--- config.mk ---
export PLATFORM = asap7
export DESIGN_NAME = gray_frame_sequencer
export DESIGN_NICKNAME = d
export VERILOG_FILES = /design/src/rtl/gray_frame_sequencer.sv
export SDC_FILE = /design/constraint.sdc
export NUM_CORES = 1
export LEC_CHECK = 0
export CORE_AREA = 1 1 11.8 17.4
export CORNER = TC
export DETAILED_ROUTE_END_ITERATION = 8
export DIE_AREA = 0 0 12.8 18.4
export DONT_BUFFER_PORTS = 1
export GPL_ROUTABILITY_DRIVEN = 0
export GPL_TIMING_DRIVEN = 0
export MAX_ROUTING_LAYER = M5
export PLACE_DENSITY_LB_ADDON = 0.25
export SKIP_LAST_GASP = 1
export SYNTH_ARGS = -nofsm -noshare
export SYNTH_HDL_FRONTEND = slang
export SYNTH_SLANG_ARGS = --single-unit
--- constraint.sdc ---
# times in ps, capacitances in fF
create_clock -name clk -period 1264 [get_ports clk]
set_clock_uncertainty 10 [all_clocks]
set_input_delay 126.4 -clock clk [delete_from_list [all_inputs] [get_ports clk]]
set_output_delay 126.4 -clock clk [all_outputs]
set_load 1 [all_outputs]
--- src/rtl/gray_frame_sequencer.sv ---
// In-place RGB888 -> grayscale conversion of a single-port frame buffer.
// One pixel every RD_LAT+2 cycles: READ, RD_LAT x WAIT, WRITE.
module gray_frame_sequencer #(
    parameter int IMG_W  = 160,
    parameter int IMG_H  = 120,
    parameter int ADDR_W = 15,
    parameter int RD_LAT = 2
) (
    input  logic              clk,
    input  logic              rst_n,
    input  logic              start,
    input  logic              abort,
    input  logic [1:0]        mode_sel,
    output logic              busy,
    output logic              done,
    output logic [ADDR_W-1:0] mem_addr,
    output logic              mem_rd_en,
    input  logic [23:0]       mem_rd_data,
    output logic              mem_wr_en,
    output logic [23:0]       mem_wr_data
);

    localparam int                NPIX      = IMG_W * IMG_H;
    localparam logic [ADDR_W-1:0] LAST_ADDR = ADDR_W'(NPIX - 1);
    localparam int                CNT_W     = (RD_LAT > 1) ? $clog2(RD_LAT) : 1;
    localparam logic [CNT_W-1:0]  WAIT_INIT = CNT_W'(RD_LAT - 1);

    localparam logic [1:0] MODE_AVG = 2'd1;
    localparam logic [1:0] MODE_LUM = 2'd2;

    typedef enum logic [2:0] {
        S_IDLE,
        S_READ,
        S_WAIT,
        S_WRITE,
        S_DONE
    } state_t;

    state_t            r_state, w_next;
    logic [ADDR_W-1:0] r_addr, w_next_addr;
    logic [CNT_W-1:0]  r_wait_cnt, w_next_cnt;
    logic [1:0]        r_mode, w_next_mode;

    logic              r_busy, r_done, r_rd_en, r_wr_en;
    logic [ADDR_W-1:0] r_mem_addr;
    logic [23:0]       r_wr_data;

    logic [9:0]        w_sum;
    logic [16:0]       w_avg_prod;
    logic [15:0]       w_lum_sum;
    logic [7:0]        w_gray;
    logic [23:0]       w_wr_word;

    always_comb begin
        w_next      = r_state;
        w_next_addr = r_addr;
        w_next_cnt  = r_wait_cnt;
        w_next_mode = r_mode;
        unique case (r_state)
            S_IDLE: begin
                if (start && !abort) begin
                    w_next_mode = mode_sel;
                    w_next_addr = '0;
                    w_next      = S_READ;
                end
            end
            S_READ: begin
                w_next_cnt = WAIT_INIT;
                w_next     = S_WAIT;
            end
            S_WAIT: begin
                if (r_wait_cnt == '0) begin
                    w_next = S_WRITE;
                end else begin
                    w_next_cnt = r_wait_cnt - 1'b1;
                end
            end
            S_WRITE: begin
                if (r_addr == LAST_ADDR) begin
                    w_next = S_DONE;
                end else begin
                    w_next_addr = r_addr + 1'b1;
                    w_next      = S_READ;
                end
            end
            S_DONE:  w_next = S_IDLE;
            default: w_next = S_IDLE;
        endcase
        if (abort) begin
            w_next = S_IDLE;
        end
    end

    // Gray is computed straight from mem_rd_data on the last WAIT cycle and
    // registered as the write word, so the WRITE-cycle outputs stay Moore.
    always_comb begin
        w_sum      = 10'(mem_rd_data[23:16]) + 10'(mem_rd_data[15:8]) + 10'(mem_rd_data[7:0]);
        w_avg_prod = 17'(w_sum) * 17'd85;
        w_lum_sum  = 16'd54  * 16'(mem_rd_data[23:16])
                   + 16'd183 * 16'(mem_rd_data[15:8])
                   + 16'd18  * 16'(mem_rd_data[7:0]);
        w_gray     = '0;
        w_wr_word  = mem_rd_data;
        if (r_mode == MODE_AVG) begin
            w_gray    = 8'(w_avg_prod >> 8);
            w_wr_word = {w_gray, w_gray, w_gray};
        end else if (r_mode == MODE_LUM) begin
            w_gray    = 8'(w_lum_sum >> 8);
            w_wr_word = {w_gray, w_gray, w_gray};
        end
    end

    always_ff @(posedge clk or negedge rst_n) begin
        if (!rst_n) begin
            r_state    <= S_IDLE;
            r_addr     <= '0;
            r_wait_cnt <= '0;
            r_mode     <= '0;
            r_busy     <= 1'b0;
            r_done     <= 1'b0;
            r_rd_en    <= 1'b0;
            r_wr_en    <= 1'b0;
            r_mem_addr <= '0;
            r_wr_data  <= '0;
        end else begin
            r_state    <= w_next;
            r_addr     <= w_next_addr;
            r_wait_cnt <= w_next_cnt;
            r_mode     <= w_next_mode;
            r_busy     <= (w_next == S_READ) || (w_next == S_WAIT) || (w_next == S_WRITE);
            r_done     <= (w_next == S_DONE);
            r_rd_en    <= (w_next == S_READ);
            r_wr_en    <= (w_next == S_WRITE);
            r_mem_addr <= ((w_next == S_READ) || (w_next == S_WRITE)) ? w_next_addr : '0;
            r_wr_data  <= (w_next == S_WRITE) ? w_wr_word : '0;
        end
    end

    assign busy        = r_busy;
    assign done        = r_done;
    assign mem_addr    = r_mem_addr;
    assign mem_rd_en   = r_rd_en;
    assign mem_wr_en   = r_wr_en;
    assign mem_wr_data = r_wr_data;

endmodule

==> results.md <==
- Fill count: 935
- Syn Area/Cell: 0.1285 µm²
- DRC: 0
- Total grt overflow: 0
- Finished Cell Area: 111.7 µm²
- Worst R2R End: mem_addr[14]
- Most common cell in the netlist: INVx1
- Worst reg2reg path depth: 10
- Drt pass-1 iters: 4
- DP Area: 109.2 µm²
- Storage cell area: 23.88 µm²
- Diodes inserted: 0
- Adder-cell area share of the yosys netlist: 16.95%
- RSZ-0062 raised after global routing: no
- Core area: 174.1 µm²
- Xor and xnor area share after synthesis: 15.28%
- Max-Cap Viols: 0
- Vias in the first global route: 6760
- Area share of and/or/nand/nor cells after synthesis: 18.37%
- Crit path required time: 1296 ps
- DP Wirelength: 1.675 mm
- Number of gates resized after cts: 0
- Post-synthesis sequential area ratio: 23.18%
- Area of the multi-input gates: 69.58 µm²
- Worst r2r src: r_addr[0]
- I/O pin cnt: 73
- Status: finished, final reports clean
- # hold bufs at CTS: 0
- WP data arrival: 1094 ps
- Synth cell count leaders: INVx1 (159), FAx1 (74), DFFASRHQNx1 (63)
- Share of cells above drive strength 1: 36.36%
- CP Max Fanout: 10
- Die extent in x: 12.80 µm
- Sink Count: 63
- Setup bufs post-CTS: 0
- Synth warn: 1
- Post-route ant nets: 0
- Internal reg-to-reg setup slack: 806 ps
- Hold Path Class: in -> async
- Final setup vio count: 0
- Drt wl/cell: 1.910 µm
- Setup CP Type: in -> reg
- Synth Instances: 802
- Min Clock Period, post-route: 1062 ps
- Synth area leaders: DFFASRHQNx1 (23%), FAx1 (15%), XNOR2x2 (9.3%)
- Largest net degree at the start of global routing: 64
- DR vias: 6654
- Synth async-reset ratio: 100.0%
- Worst skew pair latency: 65 ps
- Final period util: 84.00%
- CP Capture Type: flip-flop
- CTS max path bufs: 2
- Startpoint Class: input pin
- Setup crit end: mem_wr_data[13]
- Top achievable clock speed: 941.8 MHz
- Main combinational cell family by area after synthesis: simple AND/OR/NAND/NOR gates
- GRT Overall Usage: 13.21%
- TritonCTS clock tree: built
- Post-synth top area share: 23.18%
- Die area: 235.5 µm²
- Chip Height: 18.40 µm
- Post-synth cell types: 46
- Starting Density: 59.19%
- Slew margin rel.: 57.51%
- DR vias/cell: 6.654
- Leading area contributor after synthesis: DFFASRHQNx1
- Post-synthesis register bit count: 63
- Worst-margin pin slew: 136.0 ps
- # nets final: 979
- Slew Viols, Final: 0
- Final hold viol count: 0
- IO buf count: 0
- Main synth FF type: DFFASRHQNx1
- Root Driver: BUFx4
- First-pass GRT wire length: 3.119 mm
- Area Overhead vs Synth: 8.405%
- Number of CTS-inserted buffers: 9
- Netlist Area Pre-Place: 103.0 µm²
- Iteration-0 DRC count of the detailed router: 126
- CTS H-tree lvls: 3
- Rows: 60
- CP startpoint: mem_rd_data[18]
- Compound-cell area share of the yosys netlist: 16.92%
- CTS clk-pin slew, worst paths: 14 ps
- Post-Route WL: 1.910 mm
- Total Neg Setup Slack: 0 ps
## flip-flops by register name, summed over array words and instances (netlist names)
| name | count |
|---|---|
| mem_rd_en | 1 |
| r_mode | 2 |
| mem_addr | 15 |
| r_addr | 15 |
| mem_wr_data | 24 |
| busy | 1 |
| r_wait_cnt | 1 |
| r_state | 2 |
| mem_wr_en | 1 |
| done | 1 |
## through the flow
step                cells  hold slack [ps]  util [%]  worst slack, ps
floorplan             864            48.59         -            221.4
global placement      984            50.93     62.76            155.9
detailed placement    984            51.81     62.76            141.7
CTS                  1000            26.78     64.16            205.7
global route         1000            24.25     64.16            176.2
finish               1000            27.88     64.16            202.2
## critical path, cell delays in order
cell and delay [ps]:
BUFx6f 17, INVx3 13, AO21x2 36, NAND2x1 19
XNOR2x2 39, FAx1 89, MAJx2 51, AO21x1 25
OAI21x1 13, FAx1 38, XNOR2x2 41, XNOR2x2 36
FAx1 58, FAx1 52, INVx1 22, FAx1 40
INVx1 20, FAx1 84, BUFx2 39, OA211x2 41
NOR2x1 11, AND2x2 24, AO222x2 34, AO22x2 28
AO22x1 24, AND3x2 34, OA31x2 29
## cell type report
cell class	instances	share of cell area (%)
inverters	165	6.566
tie cells	63	2.467
multi-input cells	546	62.29
clock buffers	10	1.710
plain buffers	27	1.971
flip-flops and latches	63	21.38
clock inverters	6	0.4830
well taps	120	3.133
## cell usage in the layout, fill, tap and decap left out, types with 24 or more instances in the layout
cell	instances
AND2x2	53
NOR2x1	24
XNOR2x2	60
OA21x2	53
NAND2x1	39
AO21x1	25
FAx1	74
OR3x1	29
DFFASRHQNx1	63
AND3x1	28
TIEHIx1	63
XOR2x2	36
INVx1	159
## metal layers
metal | wire, µm | up-vias | global-route usage [%] | share of wire (%)
M6 | 0 | 0 | - | 0
M5 | 80 | 0 | 3.522 | 4.2
M1 | - | 2460 | - | -
M4 | 140 | 65 | 2.402 | 7.3
M2 | 504 | 3828 | 16.45 | 26
M3 | 1185 | 301 | 25.84 | 62
M7 | 0 | - | - | 0
## worst min-delay path by stage
stage | to | depth (start not counted)
detailed placement | r_addr[2] | 1
CTS | mem_wr_data[0] | 0
global placement | r_addr[2] | 1
floorplan | r_addr[2] | 1
global route | mem_addr[2] | 0
finish | mem_wr_data[0] | 0
## cells by family (layout without fill, tap and decap cells)
| logic type | Yosys count | count (layout) |
|---|---|---|
| simple gates | 209 | 209 |
| buf+inv | 192 | 208 |
| compound gates | 147 | 147 |
| xor+xnor | 98 | 98 |
| fa+ha+maj | 92 | 92 |
| flops | 63 | 63 |
| other cells | 1 | 63 |
Power is not shown: default switching activity piles up to over one toggle a cycle in this logic, so the estimate is an artifact.
